File: src/rtl/xm_pkg.sv
// Shared types for the instruction fetch unit.
// Buffer depth follows IFU_PREFETCH_EN (2 when defined, else 1).
package xm_pkg;

  typedef enum logic [1:0] {
    IDLE  = 2'd0,
    REQ   = 2'd1,
    DRAIN = 2'd2
  } ifu_state_t;

  localparam int INST_W  = 16;
  localparam int PC_STEP = 2;
  localparam int IFU_AW  = 16;

`ifdef IFU_PREFETCH_EN
  localparam int IFU_DEPTH = 2;
`else
  localparam int IFU_DEPTH = 1;
`endif

  typedef struct packed {
    logic [INST_W-1:0] inst;
    logic [IFU_AW-1:0] pc;
  } fetch_entry_t;

endpackage

File: src/rtl/ifu_fifo.sv
// Fetch buffer of depth 1 or 2 with flush; head is combinational.
// Depth comes from IFU_PREFETCH_EN via xm_pkg.
module ifu_fifo
  import xm_pkg::*;
#(
  parameter int DEPTH = IFU_DEPTH
) (
  input  logic         clk,
  input  logic         reset,
  input  logic         i_push,
  input  logic         i_pop,
  input  logic         i_flush,
  input  fetch_entry_t i_wdata,
  output fetch_entry_t o_head,
  output logic         o_empty,
  output logic [1:0]   o_count
);

  localparam logic [1:0] DEPTH_C = 2'(DEPTH);

  fetch_entry_t r_mem [2];
  logic         r_wp;
  logic         r_rp;
  logic [1:0]   r_cnt;
  logic         w_full;
  logic         w_push;
  logic         w_pop;

  function automatic logic nxt(input logic p);
    return (DEPTH == 1) ? 1'b0 : ~p;
  endfunction

  assign w_full  = (r_cnt == DEPTH_C);
  assign w_pop   = i_pop & (r_cnt != 2'd0);
  assign w_push  = i_push & (~w_full | w_pop);
  assign o_empty = (r_cnt == 2'd0);
  assign o_count = r_cnt;
  assign o_head  = o_empty ? '0 : r_mem[r_rp];

  // Pointer and occupancy tracking; flush empties in one cycle.
  always_ff @(posedge clk) begin
    if (reset | i_flush) begin
      r_wp  <= 1'b0;
      r_rp  <= 1'b0;
      r_cnt <= 2'd0;
    end else begin
      if (w_push) r_wp <= nxt(r_wp);
      if (w_pop)  r_rp <= nxt(r_rp);
      r_cnt <= r_cnt + {1'b0, w_push}
                     - {1'b0, w_pop};
    end
  end

  // Entry storage; contents are don't-care while empty.
  always_ff @(posedge clk) begin
    if (w_push & ~reset & ~i_flush)
      r_mem[r_wp] <= i_wdata;
  end

endmodule

File: src/rtl/instruction_fetch_unit.sv
// Fetch PC, imem req/ack FSM and buffering toward the decoder.
// IFU_PREFETCH_EN selects a 2-deep prefetch buffer (default 1).
module instruction_fetch_unit
  import xm_pkg::*;
#(
  parameter int          ADDR_W       = 16,
  parameter logic [15:0] RESET_VECTOR = 16'h0000
) (
  input  logic              clk,
  input  logic              reset,
  input  logic              redirect_en,
  input  logic [ADDR_W-1:0] redirect_pc,
  output logic              imem_req,
  output logic [ADDR_W-1:0] imem_addr,
  input  logic              imem_ack,
  input  logic [15:0]       imem_rdata,
  output logic              inst_valid,
  output logic [15:0]       inst_data,
  output logic [ADDR_W-1:0] inst_pc,
  input  logic              dec_take,
  output logic              dec_en
);

  localparam logic [ADDR_W-1:0] EVEN =
    ~ADDR_W'(1);
  localparam logic [ADDR_W-1:0] RV =
    ADDR_W'(RESET_VECTOR) & EVEN;
  localparam logic [ADDR_W-1:0] STEP =
    ADDR_W'(PC_STEP);
  localparam logic [1:0] DEPTH_C =
    2'(IFU_DEPTH);

  ifu_state_t        r_state;
  logic              r_req;
  logic [ADDR_W-1:0] r_fetch_pc;
  logic [ADDR_W-1:0] r_addr;

  logic              w_ack;
  logic              w_push;
  logic              w_pop;
  logic              w_empty;
  logic              w_slot_free;
  logic [1:0]        w_count;
  logic [1:0]        w_cnt_after;
  logic [ADDR_W-1:0] w_redir_pc;
  logic [ADDR_W-1:0] w_pc_inc;
  fetch_entry_t      w_wentry;
  fetch_entry_t      w_head;

  assign w_redir_pc = redirect_pc & EVEN;
  assign w_pc_inc   = r_fetch_pc + STEP;
  assign w_ack      = r_req & imem_ack;
  assign w_push     = (r_state == REQ)
                    & imem_ack
                    & ~redirect_en;
  assign w_pop      = ~w_empty & dec_take
                    & ~redirect_en;

  // Occupancy after this cycle decides
  // whether another request may issue.
  assign w_cnt_after = w_count
                     + {1'b0, w_push}
                     - {1'b0, w_pop};
  assign w_slot_free = (w_cnt_after < DEPTH_C);

  assign w_wentry.inst = imem_rdata;
  assign w_wentry.pc   = r_addr;

  ifu_fifo #(
    .DEPTH (IFU_DEPTH)
  ) u_fifo (
    .clk     (clk),
    .reset   (reset),
    .i_push  (w_push),
    .i_pop   (w_pop),
    .i_flush (redirect_en),
    .i_wdata (w_wentry),
    .o_head  (w_head),
    .o_empty (w_empty),
    .o_count (w_count)
  );

  // Request FSM; r_addr holds the in-flight
  // address through DRAIN while fetch_pc moves.
  always_ff @(posedge clk) begin
    if (reset) begin
      r_state    <= IDLE;
      r_req      <= 1'b0;
      r_fetch_pc <= RV;
      r_addr     <= RV;
    end else if (redirect_en) begin
      r_fetch_pc <= w_redir_pc;
      if ((r_state != IDLE) & ~w_ack) begin
        r_state <= DRAIN;
        r_req   <= 1'b1;
      end else begin
        r_state <= IDLE;
        r_req   <= 1'b0;
        r_addr  <= w_redir_pc;
      end
    end else begin
      unique case (r_state)
        IDLE: begin
          if (w_slot_free) begin
            r_state <= REQ;
            r_req   <= 1'b1;
          end
        end
        REQ: begin
          if (w_ack) begin
            r_fetch_pc <= w_pc_inc;
            r_addr     <= w_pc_inc;
            if (!w_slot_free) begin
              r_state <= IDLE;
              r_req   <= 1'b0;
            end
          end
        end
        DRAIN: begin
          if (w_ack) begin
            r_state <= REQ;
            r_addr  <= r_fetch_pc;
          end
        end
        default: begin
          r_state <= IDLE;
          r_req   <= 1'b0;
        end
      endcase
    end
  end

  assign imem_req   = r_req;
  assign imem_addr  = r_addr;
  assign inst_valid = ~w_empty;
  assign inst_data  = w_head.inst;
  assign inst_pc    = w_head.pc;
  assign dec_en     = w_pop;

endmodule

File: config.mk
export PLATFORM = ihp-sg13g2
export DESIGN_NAME = instruction_fetch_unit
export DESIGN_NICKNAME = d
export VERILOG_FILES = /design/src/rtl/xm_pkg.sv /design/src/rtl/ifu_fifo.sv /design/src/rtl/instruction_fetch_unit.sv
export SDC_FILE = /design/constraint.sdc
export NUM_CORES = 1
export LEC_CHECK = 0
export ABC_AREA = 1
export ABC_CLOCK_PERIOD_IN_PS = 1350
export BUFFER_PORTS_ARGS = -buffer_cell sg13g2_buf_1
export CAP_MARGIN = 0
export CORE_MARGIN = 25
export CORE_UTILIZATION = 45
export DETAILED_ROUTE_END_ITERATION = 7
export PLACE_DENSITY_LB_ADDON = 0.3
export SKIP_CTS_REPAIR_TIMING = 1
export SLEW_MARGIN = 5
export SYNTH_ARGS = -nofsm -noshare
export SYNTH_HDL_FRONTEND = slang
export SYNTH_SLANG_ARGS = --single-unit
File: constraint.sdc
create_clock -name clk -period 1.35 [get_ports clk]
set_input_delay 0.3375 -clock clk [delete_from_list [all_inputs] [get_ports clk]]
set_output_delay 0.3375 -clock clk [all_outputs]
set_load 0.005 [all_outputs]
[After elaboration in Yosys (flattened, before gate mapping)]
Memory sizes are Yosys's and may differ from the RTL's.
Cells that the tools add are included.
Operators by class
  add/sub/neg operators: 5
  order comparisons: 1
  equal/unequal tests: 9
  mux-type cells: 24
  bitwise gates (word level): 17
  reductions and logical operators: 13
Operators with widths (count)
  16-bit 2-to-1 mux: 7
  32-bit 2-to-1 mux: 1
  16-bit case mux with 2 select lines: 1
  16-bit by 2-bit adder with 16-bit output (second input constant): 1
  2-bit 2-to-1 mux: 6
  3-bit != test (second input constant): 4
  4-bit AND reduction: 3
  1-bit bitwise AND: 10
  2-bit nonzero test: 4
  1-bit 2-to-1 mux: 7
  2-bit case mux with 3 select lines: 1
  1-bit NOT: 5
  2-bit by 1-bit adder with 2-bit output: 2
  2-bit by 1-bit equality test with 1-bit output (second input constant): 2
  2-bit logical NOT: 2
  2-bit != test (second input constant): 2
  2-bit AND reduction: 2
  2-bit by 1-bit subtractor with 2-bit output: 2
  1-bit case mux with 3 select lines: 1
  3-bit nonzero test: 1
  2-bit equality test (second input constant): 1
  2-bit by 1-bit less-than comparator with 1-bit output (second input constant): 1
  1-bit OR: 2
  2-bit OR reduction: 1
Storage, ports and cells
  register bits after elaboration: 37
  RAM bits: 64
  input port bits: 37
  output and inout port bits: 51
  memories kept: 1
Memory list
  u_fifo.r_mem: words 2, bits a word 32, rd ports 1, clocked after memory_dff 0, write ports 1, RTL line ifu_fifo.sv:21  | fetch_entry_t r_mem [2];

[Depth between registers and ports, before layout]
Gate-level depths: netlist of run 1.
  depth after elaboration: 11
  depth in mapped cells: 14
  depth with buffers taken out: 14

[Cells and area by module]
From an unflattened synthesis of run 1, not the netlist that was laid out.
Unflattened totals
  cells, all modules: 487
  area, all modules: 6903.6 µm²
Modules (own cells, without submodules)
  instruction_fetch_unit: instances 1, cells an instance 286, area an instance 3750.2 µm², sequential area each 1616.6 µm²
  ifu_fifo: instances 1, cells an instance 201, area an instance 3153.4 µm², sequential area each 1665.6 µm²

[Worst setup path before layout of run 1]
Ideal clock, no wire load.
  kind: flip-flop to flip-flop
  start point: register r_fetch_pc[2]
  end point: register r_addr[15] (netlist: imem_addr[15])
  setup time: 0.125 ns
  arrival time: 1.355 ns
  data required time: 1.225 ns
  setup slack: -0.130 ns
  cell stages (with the launch flop): 13
  path buffers: 0
  period minus slack after synthesis: 1.480 ns
  cells stage by stage: dfrbpq_1 > nand2_2 > nor3_2 > nand4_1 > nor3_2 > nand3_1 > nor3_2 > nand2_2 > nand2_2 > nand3_1 > nand3_1 > nand2_2 > a21oi_2
Between the ends
  longest elaborated chain between the ends: 4
Ends and longest elaborated chain
  start: declaration: RTL line instruction_fetch_unit.sv:35  | logic [ADDR_W-1:0] r_fetch_pc;
  start signal: assignment: RTL line instruction_fetch_unit.sv:92  | r_fetch_pc <= w_redir_pc;
  start signal: assignment: RTL line instruction_fetch_unit.sv:111  | r_fetch_pc <= w_pc_inc;
  16-bit by 2-bit adder with 16-bit output: RTL line instruction_fetch_unit.sv:51  | assign w_pc_inc = r_fetch_pc + STEP;
  16-bit 2-to-1 mux: RTL line instruction_fetch_unit.sv:110  | if (w_ack) begin
  16-bit case mux with 2 select lines: RTL line instruction_fetch_unit.sv:102  | unique case (r_state)
  16-bit 2-to-1 mux: RTL line instruction_fetch_unit.sv:91  | end else if (redirect_en) begin
  end signal: assignment: RTL line instruction_fetch_unit.sv:99  | r_addr <= w_redir_pc;
  end signal: assignment: RTL line instruction_fetch_unit.sv:112  | r_addr <= w_pc_inc;
  end signal: assignment: RTL line instruction_fetch_unit.sv:122  | r_addr <= r_fetch_pc;
  end: declaration: RTL line instruction_fetch_unit.sv:36  | logic [ADDR_W-1:0] r_addr;
Every way passes these cells. The select of a mux whose other input is x is not followed.
A chain may end at the register's enable or synchronous reset.

[Worst setup path after layout of run 1]
Ends and elaborated chain as after synthesis.

==> run metrics, run 1 <==
status=complete, but fails checks; failing checks=max-fanout violations, negative setup slack; Req. time, crit path=1.55 ns; I/O Buffers=84; Crit Path Class=register to register; Mapped Area=6340 µm²; Fill cells=747; vias in the first global route=3,425; NumNets Final=678; CP Max Fanout=3; Metal3 Wirelength=6.21 mm; drt pass-1 iters=4; Die H=169 µm; Worst Path Arrival=1.75 ns; initial antenna violation count=0; wire per inst=21.3 µm; fin crit period=1.55 ns; Inserted Diodes=0; worst hold slack=0.195 ns; measured slew at the worst slew-check pin=0.204 ns; htree depth=4; area occupied by multi-input gates=2770 µm²; Tcrit/Tclk final=115%; sequential share of the synthesized area=51.0%; number of max-cap violations=0; commonest non-fill, non-tap cell in the layout=buf_1; Hold Path Class=input pin to register; ratio of cells with drive above 1 in the final layout=13.1%; Clk Latency, worst-skew pair=0.33 ns; CORE AREA=13,800 µm²; row cnt=31; max-fanout violation count=1; Slew Limit Fails=0; clk sinks=66; Final Hold Fails=0; CTS tree=done; vias per cell=5.17; grt total ovfl=0; Lkg Pwr=366 nW; GRT Util Overall=6.65%; Routed Antenna Nets=0; TNS Setup=-1.25 ns; RSZ-0062 raised after global routing=true; final setup fails=10; total die area=28,500 µm²; Initial Utilization=45.8%; syn avg cell area=15.8 µm²; Setup crit end kind=register; die width=169 µm; DRT Metal2 WL=7.25 mm; Vias=3,382; total wire length=13.9 mm; Clock transition at path regs=0.03 ns; fin util=63.2%; Worst Slack Setup Final=-0.199 ns; Seq cells post-synth=66; first-pass GRT wire length=21.4 mm; Sequential cell area=3240 µm²; most frequent cells in the layout=145 x buf_1, 66 x tiehi, 60 x dfrbpq_1; top routing layer in use=Metal5; Fmax=646 MHz; gpl congestion=0.549; tap cells=0; worst vdd ir=0.0137 V; largest net degree at the start of global routing=17; Area Overhead vs Synth=37.9%; Setup WS pre-CTS=-0.115 ns; io pins=88; wire length on Metal4=453 µm; DP HPWL=11.1 mm; First DRT Iteration DRCs=226; Slew Limit Headroom=91.9%; PwrDens=679 nW/µm²; Post-Synthesis Cells=401; CTS root buf=buf_4; Clock Tree Buf Depth=2; Setup Skew=0.00608 ns; startpoint types=register; Synth warnings=1; final routed DRC violation total=0; post-synth cell types=29; cts bufs inserted=17
cells by family (layout without fill, tap and decap cells):
kind of cell	count (synthesis)	in the layout	synth area share, %
compound gates	94	94	14.2
buf+inv	59	246	6.04
flops	66	66	51.0
mux	29	29	8.30
other cells	2	68	0.229
simple gates	151	151	20.2
through the flow:
| stage | std cells | power, W | cell area (µm²) |
|---|---|---|---|
| after floorplan | 467 | 0.00405 | 6820 |
| after global placement | 611 | 0.00436 | 7960 |
| after detailed placement | 611 | 0.00440 | 7960 |
| after CTS | 643 | 0.00593 | 8440 |
| after global routing | 654 | 0.00622 | 8740 |
| final | 654 | 0.00594 | 8740 |
worst max-delay path, cell delays in order (launching register included):
cell and delay, ns:
dfrbpq_2 0.19, nand2_2 0.06, nor3_2 0.09, nand4_1 0.11, buf_2 0.11, nor3_2 0.09
nand3_1 0.16, buf_2 0.12, nor3_2 0.11, nand2_2 0.08, nand2_2 0.03, nand3_1 0.10
nand3_1 0.07, nand2_2 0.05, a21oi_2 0.06
cells in the mapped netlist (all sizes together):
master / n / share of area (%)
a21o: 4 / 0.80
buf: 21 / 2.5
tiehi: 1 / 0.11
nand4: 1 / 0.17
nor3: 6 / 1.2
o21ai: 36 / 5.2
nor2b: 36 / 5.2
and2: 2 / 0.29
mux2: 29 / 8.3
dfrbpq: 66 / 51
inv: 37 / 3.3
dlygate4sd2: 1 / 0.23
nor4: 2 / 0.34
nand2: 54 / 6.4
nor2: 26 / 3.0
a22oi: 6 / 1.0
and3: 2 / 0.40
tielo: 1 / 0.11
nand2b: 1 / 0.14
a221oi: 2 / 0.46
a21oi: 46 / 6.8
nand3b: 1 / 0.20
nand3: 20 / 2.9
final timing paths:
kind	startpoint	cells past startpoint	slack, ns	end
setup / recovery	r_fetch_pc[2]$_SDFFE_PP0P_	14	-0.20	imem_addr[15]$_SDFFE_PP0P_
setup reg to reg	r_fetch_pc[2]$_SDFFE_PP0P_	14	-0.20	imem_addr[15]$_SDFFE_PP0P_
hold reg to reg	u_fifo.r_mem[0][1]$_DFFE_PP_	2	0.29	u_fifo.r_mem[0][1]$_DFFE_PP_
hold / removal	imem_rdata[14]	2	0.20	u_fifo.r_mem[0][30]$_DFFE_PP_
registers in the layout, summed over array words and instances (netlist names):
signal,flops
r_fetch_pc,15
u_fifo.r_mem,31
imem_req,1
imem_addr,15
r_state,2
u_fifo.o_count,2
routing by layer:
| metal | vias to the layer above | track usage (%) |
|---|---|---|
| Metal5 | - | 0 |
| Metal1 | 1823 | - |
| Metal2 | 1459 | 16.1 |
| Metal3 | 98 | 10.9 |
| Metal4 | 2 | 0.0790 |
power by group:
| group | switching [W] | internal [W] |
|---|---|---|
| Combinational | 0.000409 | 0.000557 |
| Clock | 0.000584 | 0.000931 |
| Sequential | 0.000162 | 0.00330 |
final cells by class:
cell class,instances,share of cell area (%)
sequential,66,37.1
multi-input combinational,274,31.7
timing repair buffer,177,17.7
tie,68,5.65
clock buffer,18,4.57
inverter,37,2.41
clock inverter,14,0.872
No activity file was read; power rests on OpenSTA's default activity.
==> run 2, diff against run 1 <==
--- a/config.mk
+++ b/config.mk
@@ -12,7 +12,7 @@
 export CORE_MARGIN = 25
 export CORE_UTILIZATION = 45
 export DETAILED_ROUTE_END_ITERATION = 7
-export PLACE_DENSITY_LB_ADDON = 0.3
+export PLACE_DENSITY = 0.72
 export SKIP_CTS_REPAIR_TIMING = 1
 export SLEW_MARGIN = 5
 export SYNTH_ARGS = -nofsm -noshare
==> run 2 against run 1 <==
  * The flow still finishes with violations (max-fanout violations, negative setup slack)
  * Global-route usage fell by 0.13 points
  * Hold slack got worse by 0.00083 ns
  * Routed wire length fell by 2.8%
  * Flip-flop and latch count did not move
  * Combinational power fell by 3.3%
  * Final area fell by 2.5%
  * Fmax fell by 0.78%
  * Clock power barely moved
==> run metrics, run 2 (synthesis results as in run 1) <==
CP Max Fanout=3 (unchanged); Die H=169 µm (unchanged); Pint=0.00476 W (was 0.00478 W); final routed DRC violation total=0 (unchanged); Clock Tree Buf Depth=2 (unchanged); PwrDens=691 nW/µm² (was 679 nW/µm²); Setup crit end kind=register (unchanged); largest net degree at the start of global routing=17 (unchanged); Setup WS pre-CTS=-0.161 ns (was -0.115 ns); first-pass GRT wire length=21.0 mm (was 21.4 mm); NumNets Final=667 (was 678); Initial Utilization=45.8% (unchanged); I/O Buffers=84 (unchanged); RSZ-0062 raised after global routing=true (unchanged); wire per inst=21.0 µm (was 21.3 µm); drt pass-1 iters=4 (unchanged); Clk Latency, worst-skew pair=0.33 ns (about the same); CTS tree=done (unchanged); Fmax=640 MHz (was 646 MHz); vias in the first global route=3,341 (was 3,425); die width=169 µm (unchanged); number of max-cap violations=0 (unchanged); Hold Path Class=input pin to register (unchanged); crit-path most repeated cell=nand2_2 (unchanged); cts bufs inserted=17 (unchanged); Comb power frac=15.8% (was 16.3%); total die area=28,500 µm² (unchanged); GRT Util Overall=6.51% (was 6.65%); io pins=88 (unchanged); DP HPWL=10.9 mm (was 11.1 mm); startpoint types=register (unchanged); max FFs per register=31 (unchanged); fin util=61.6% (was 63.2%); Vias=3,295 (was 3,382); Net Sw Frac=19.2% (was 19.5%); status=complete, but fails checks (unchanged); worst vdd ir=0.0151 V (was 0.0137 V); vias per cell=5.12 (was 5.17); Area Overhead vs Synth=34.5% (was 37.9%); Req. time, crit path=1.55 ns (about the same); Slew Limit Headroom=89.8% (was 91.9%); measured slew at the worst slew-check pin=0.256 ns (was 0.204 ns); Biggest register=u_fifo.r_mem (unchanged); commonest non-fill, non-tap cell in the layout=buf_1 (unchanged); most frequent cells in the layout=147 x buf_1, 66 x tiehi, 63 x dfrbpq_1 (was 145 x buf_1, 66 x tiehi, 60 x dfrbpq_1); ratio of cells with drive above 1 in the final layout=9.33% (was 13.1%); First DRT Iteration DRCs=137 (was 226); Final Hold Fails=0 (unchanged); Slew Limit Fails=0 (unchanged); htree depth=4 (unchanged); Flop pwr share=58.6% (was 58.2%); gpl congestion=0.543 (was 0.549); tap cells=0 (unchanged); Tcrit/Tclk final=116% (was 115%); Crit Path Class=register to register (unchanged); Routed Antenna Nets=0 (unchanged); Inserted Diodes=0 (unchanged); Finished Layout Cells=643 (was 654); CP max-delay cell=dfrbpq_2 (unchanged); grt total ovfl=0 (unchanged); clk sinks=66 (unchanged); row cnt=31 (unchanged); Clk pwr share=25.6% (was 25.5%); fin crit period=1.56 ns (was 1.55 ns); Lkg Pwr=376 nW (was 366 nW); Placed Cells incl. Taps=608 (was 611); max-fanout violation count=1 (unchanged); initial antenna violation count=0 (unchanged); total wire length=13.5 mm (was 13.9 mm); CTS root buf=buf_4 (unchanged); worst path cell trace=nand2_2 -> nor3_2 -> nand4_1 -> nor3_2 -> nand3_1 -> nor3_2 -> nand2_2 -> nand2_2 -> nand3_1 -> nand3_1 -> nand2_2 -> a21oi_2 (was nand2_2 -> nor3_2 -> nand4_1 -> buf_2 -> nor3_2 -> nand3_1 -> buf_2 -> nor3_2 -> nand2_2 -> nand2_2 -> nand3_1 -> nand3_1 -> nand2_2 -> a21oi_2); Setup Skew=0.0105 ns (was 0.00608 ns); Worst Path Arrival=1.76 ns (was 1.75 ns); Largest stage delay, worst path=0.19 ns (about the same); Fill cells=745 (was 747); final setup fails=9 (was 10); NetSw=0.00113 W (was 0.00116 W); Clock transition at path regs=0.03 ns (about the same); Worst Slack Setup Final=-0.211 ns (was -0.199 ns); CORE AREA=13,800 µm² (unchanged); failing checks=max-fanout violations, negative setup slack (unchanged)
==> run 2: cell types whose count changed in the layout (fill, tap and decap cells not counted), moves of 2 or more <==
cell | before | now
nor2_2 | 5 | 3
dfrbpq_1 | 60 | 63
buf_2 | 14 | 5
nor2b_2 | 6 | 2
buf_1 | 145 | 147
buf_8 | 27 | 22
nor2_1 | 21 | 23
dfrbpq_2 | 6 | 3
nor2b_1 | 30 | 34
==> run 2: final timing paths <==
kind                                startpoint                            end  slack [ns]  cells past startpoint
setup reg to reg    r_fetch_pc[2]$_SDFFE_PP0P_     imem_addr[15]$_SDFFE_PP0P_       -0.21                     12
hold / removal                  imem_rdata[12]  u_fifo.r_mem[0][28]$_DFFE_PP_        0.19                      2
setup / recovery    r_fetch_pc[2]$_SDFFE_PP0P_     imem_addr[15]$_SDFFE_PP0P_       -0.21                     12
hold reg to reg   u_fifo.r_mem[0][1]$_DFFE_PP_   u_fifo.r_mem[0][1]$_DFFE_PP_        0.29                      2
==> run 2: worst max-delay path, delay by kind of cell, from the launching register on <==
| family | cells | cell delay (ns) |
|---|---|---|
| AND/OR/NAND/NOR | 11 | 1.20 |
| AO/OA/AOI/OAI | 1 | 0.05 |
| flip-flops | 1 | 0.19 |
==> run 2: through the flow <==
step                setup TNS (ns)  area [µm²]  hold slack [ns]  total power [W]
finish                       -1.35        8530            0.194          0.00589
global route                 -2.94        8530            0.168          0.00617
detailed placement           -2.29        7960            0.281          0.00440
CTS                          -1.68        8440            0.183          0.00592
global placement             -1.43        7960            0.276          0.00436
floorplan                   -0.505        6820            0.266          0.00405
==> run 2: layout make-up <==
type / count / area (µm²) / area share (%)
multi-input combinational: 274 / 2730 / 32.0
timing repair buffer: 166 / 1380 / 16.2
clock buffer: 18 / 399 / 4.68
inverter: 37 / 209 / 2.45
sequential: 66 / 3240 / 38.0
tie: 68 / 494 / 5.79
clock inverter: 14 / 76.2 / 0.894
==> run 2: power groups by stage <==
stage          logic (W)  clock network, W  registers (W)
3_5_place_dp    0.000919                 0        0.00348
2_1_floorplan   0.000615                 0        0.00344
4_1_cts         0.000927           0.00154        0.00345
3_3_place_gp    0.000899                 0        0.00346
5_1_grt          0.00104           0.00164        0.00349
6_report        0.000934           0.00151        0.00345
==> run 2: routing by layer <==
metal	routed length (µm)	share of wire, %	track usage (%)	vias up
Metal3	6080	45	10.4	77
Metal4	430	3.2	0	0
Metal1	-	-	-	1794
Metal5	0	0	0	-
Metal2	7020	52	16.3	1424
==> run 3, diff against run 2 <==
--- a/config.mk
+++ b/config.mk
@@ -7,12 +7,11 @@
 export LEC_CHECK = 0
 export ABC_AREA = 1
 export ABC_CLOCK_PERIOD_IN_PS = 1350
-export BUFFER_PORTS_ARGS = -buffer_cell sg13g2_buf_1
 export CAP_MARGIN = 0
 export CORE_MARGIN = 25
 export CORE_UTILIZATION = 45
 export DETAILED_ROUTE_END_ITERATION = 7
-export PLACE_DENSITY = 0.72
+export DONT_BUFFER_PORTS = 1
 export SKIP_CTS_REPAIR_TIMING = 1
 export SLEW_MARGIN = 5
 export SYNTH_ARGS = -nofsm -noshare
==> run 3 against run 2 <==
  * The run still ends with max-fanout violations, negative setup slack unresolved
  * Count of clock-buffer cells in the layout decreased by 1
  * Clock skew decreased by 0.0026 ns
  * Sequential share of layout area increased by 3.8 points
  * Register-to-register slack improved by 0.11 ns
  * Routed wire length decreased by 5.8%
  * Final area decreased by 9.1%
  * Total power decreased by 1.9%
  * Utilization decreased by 5.6 points
  * Combinational power decreased by 14%
  * Non-clock buffer count decreased by 105
  * First-iteration DRC count increased by 6.6%
  * Largest power group unchanged
==> run metrics, run 3 (synthesis results as in run 1) <==
Routed Antenna Nets=0 (unchanged); Design Area, Final=7750 µm² (was 8530 µm²); RSZ-0062 raised after global routing=true (unchanged); status=complete, but fails checks (unchanged); CP Max Fanout=4 (was 3); I/O Buffers=0 (was 84); Hold Path Class=input pin to register (unchanged); Worst Slack Setup Final=-0.103 ns (was -0.211 ns); NumNets Final=562 (was 667); total wire length=12.7 mm (was 13.5 mm); Net Sw Frac=18.9% (was 19.2%); CTS tree=done (unchanged); Initial Utilization=45.8% (unchanged); Slew Limit Fails=0 (unchanged); max FFs per register=31 (unchanged); RR Startpoint=r_fetch_pc[4]$_SDFFE_PP0P_ (was r_fetch_pc[2]$_SDFFE_PP0P_); Req. time, crit path=1.56 ns (was 1.55 ns); Lkg Pwr=419 nW (was 376 nW); wire per inst=23.7 µm (was 21.0 µm); ratio of cells with drive above 1 in the final layout=13.4% (was 9.33%); Critical R2R Capture=imem_addr[15]$_SDFFE_PP0P_ (unchanged); Inserted Diodes=0 (unchanged); NetSw=0.00109 W (was 0.00113 W); Finished Layout Cells=537 (was 643); vias per cell=5.41 (was 5.12); CTS root buf=buf_4 (unchanged); hold depth=1 (was 2); Tcrit/Tclk final=108% (was 116%); r2r worst-path depth=14 (was 12); Vias=2,905 (was 3,295); Fill cells=764 (was 745); Comb power frac=13.9% (was 15.8%); Crit. Startpoint=r_fetch_pc[4]$_SDFFE_PP0P_ (was r_fetch_pc[2]$_SDFFE_PP0P_); first-pass GRT wire length=19.8 mm (was 21.0 mm); DP HPWL=10.3 mm (was 10.9 mm); Setup Skew=0.00786 ns (was 0.0105 ns); most frequent cells in the layout=66 x tiehi, 62 x dfrbpq_1, 49 x nand2_1 (was 147 x buf_1, 66 x tiehi, 63 x dfrbpq_1); Setup crit end kind=register (unchanged); Placed Cells incl. Taps=501 (was 608); commonest non-fill, non-tap cell in the layout=tiehi (was buf_1); Biggest register=u_fifo.r_mem (unchanged); HP Start=reset (was imem_rdata[12]); final routed DRC violation total=0 (unchanged); First DRT Iteration DRCs=146 (was 137); Area Overhead vs Synth=22.3% (was 34.5%); grt total ovfl=0 (unchanged); CP Capture Point=imem_addr[15]$_SDFFE_PP0P_ (unchanged); Clock Tree Buf Depth=2 (unchanged); worst vdd ir=0.0217 V (was 0.0151 V); placed cell area=7130 µm² (was 7960 µm²); htree depth=4 (unchanged); fin util=56.0% (was 61.6%); setup slack, reg-to-reg=-0.10 ns (was -0.21 ns); io pins=88 (unchanged); startpoint types=register (unchanged); fin crit period=1.45 ns (was 1.56 ns); Clk Latency, worst-skew pair=0.33 ns (about the same); cts bufs inserted=17 (unchanged); Flop pwr share=60.1% (was 58.6%); clk sinks=66 (unchanged); number of max-cap violations=0 (unchanged); total die area=28,500 µm² (unchanged); Crit Path Class=register to register (unchanged); Fmax=688 MHz (was 640 MHz); failing checks=max-fanout violations, negative setup slack (unchanged); row cnt=31 (unchanged); initial antenna violation count=0 (unchanged); Final Hold Fails=0 (unchanged); Clock transition at path regs=0.03 ns (about the same); largest net degree at the start of global routing=41 (was 17); max-fanout violation count=1 (unchanged); GRT Util Overall=6.22% (was 6.51%); Pint=0.00469 W (was 0.00476 W); vias in the first global route=3,008 (was 3,341); tap cells=0 (unchanged); TNS Setup=-0.531 ns (was -1.35 ns); die width=169 µm (unchanged); CORE AREA=13,800 µm² (unchanged); measured slew at the worst slew-check pin=0.199 ns (was 0.256 ns); final setup fails=8 (was 9); drt pass-1 iters=4 (unchanged); Die H=169 µm (unchanged); PwrDens=746 nW/µm² (was 691 nW/µm²); gpl congestion=0.551 (was 0.543); Worst Path Arrival=1.66 ns (was 1.76 ns); Slew Limit Headroom=92.1% (was 89.8%); Clk pwr share=26.0% (was 25.6%)
[run 3: critical path, cell delays in order (launching register included)]
cell      delay (ns)
dfrbpq_1        0.18
inv_1           0.05
nor3_2          0.11
nand4_1         0.12
buf_2           0.11
nor3_2          0.08
nand3_1         0.09
buf_4           0.10
nor3_2          0.12
nand2_2         0.08
nand2_2         0.03
nand3_1         0.09
nand3_1         0.07
nand2_2         0.05
a21oi_2         0.05
[run 3: cell type report]
cell class	count	area [µm²]	area share [%]
sequential	66	3240	41.8
multi-input combinational	274	2780	35.8
timing repair buffer	61	566	7.30
tie	68	494	6.37
clock buffer	17	392	5.05
inverter	37	209	2.69
clock inverter	14	76.2	0.983
[run 3: power groups by stage]
stage	Combinational, W	Sequential, W	Clock [W]
floorplan	0.000615	0.00344	0
global placement	0.000740	0.00350	0
detailed placement	0.000758	0.00351	0
CTS	0.000763	0.00349	0.00154
global route	0.000886	0.00352	0.00164
finish	0.000803	0.00348	0.00150
[run 3: metal layers]
layer | track usage (%) | wire, µm | vias to the layer above
Metal3 | 10.0 | 5900 | 54
Metal4 | 0 | 259 | 0
Metal1 | - | - | 1580
Metal2 | 15.5 | 6580 | 1271
Metal5 | 0 | 0 | -
[run 3: per-stage QoR]
step	total power [W]	worst slack, ns	hold slack, ns
2_1_floorplan	0.00405	-0.118	0.266
3_3_place_gp	0.00424	-0.0316	0.279
3_5_place_dp	0.00427	-0.0896	0.305
4_1_cts	0.00578	-0.106	0.0569
5_1_grt	0.00605	-0.247	0.0440
6_report	0.00578	-0.103	0.0612
[run 3: worst min-delay path by stage]
stage                                               to  slack (ns)
after floorplan           u_fifo.r_mem[0][1]$_DFFE_PP_        0.27
after detailed placement  u_fifo.r_mem[0][1]$_DFFE_PP_        0.31
after global placement    u_fifo.r_mem[0][1]$_DFFE_PP_        0.28
after global routing        imem_addr[15]$_SDFFE_PP0P_        0.04
final                       imem_addr[15]$_SDFFE_PP0P_        0.06
after CTS                   imem_addr[15]$_SDFFE_PP0P_        0.06
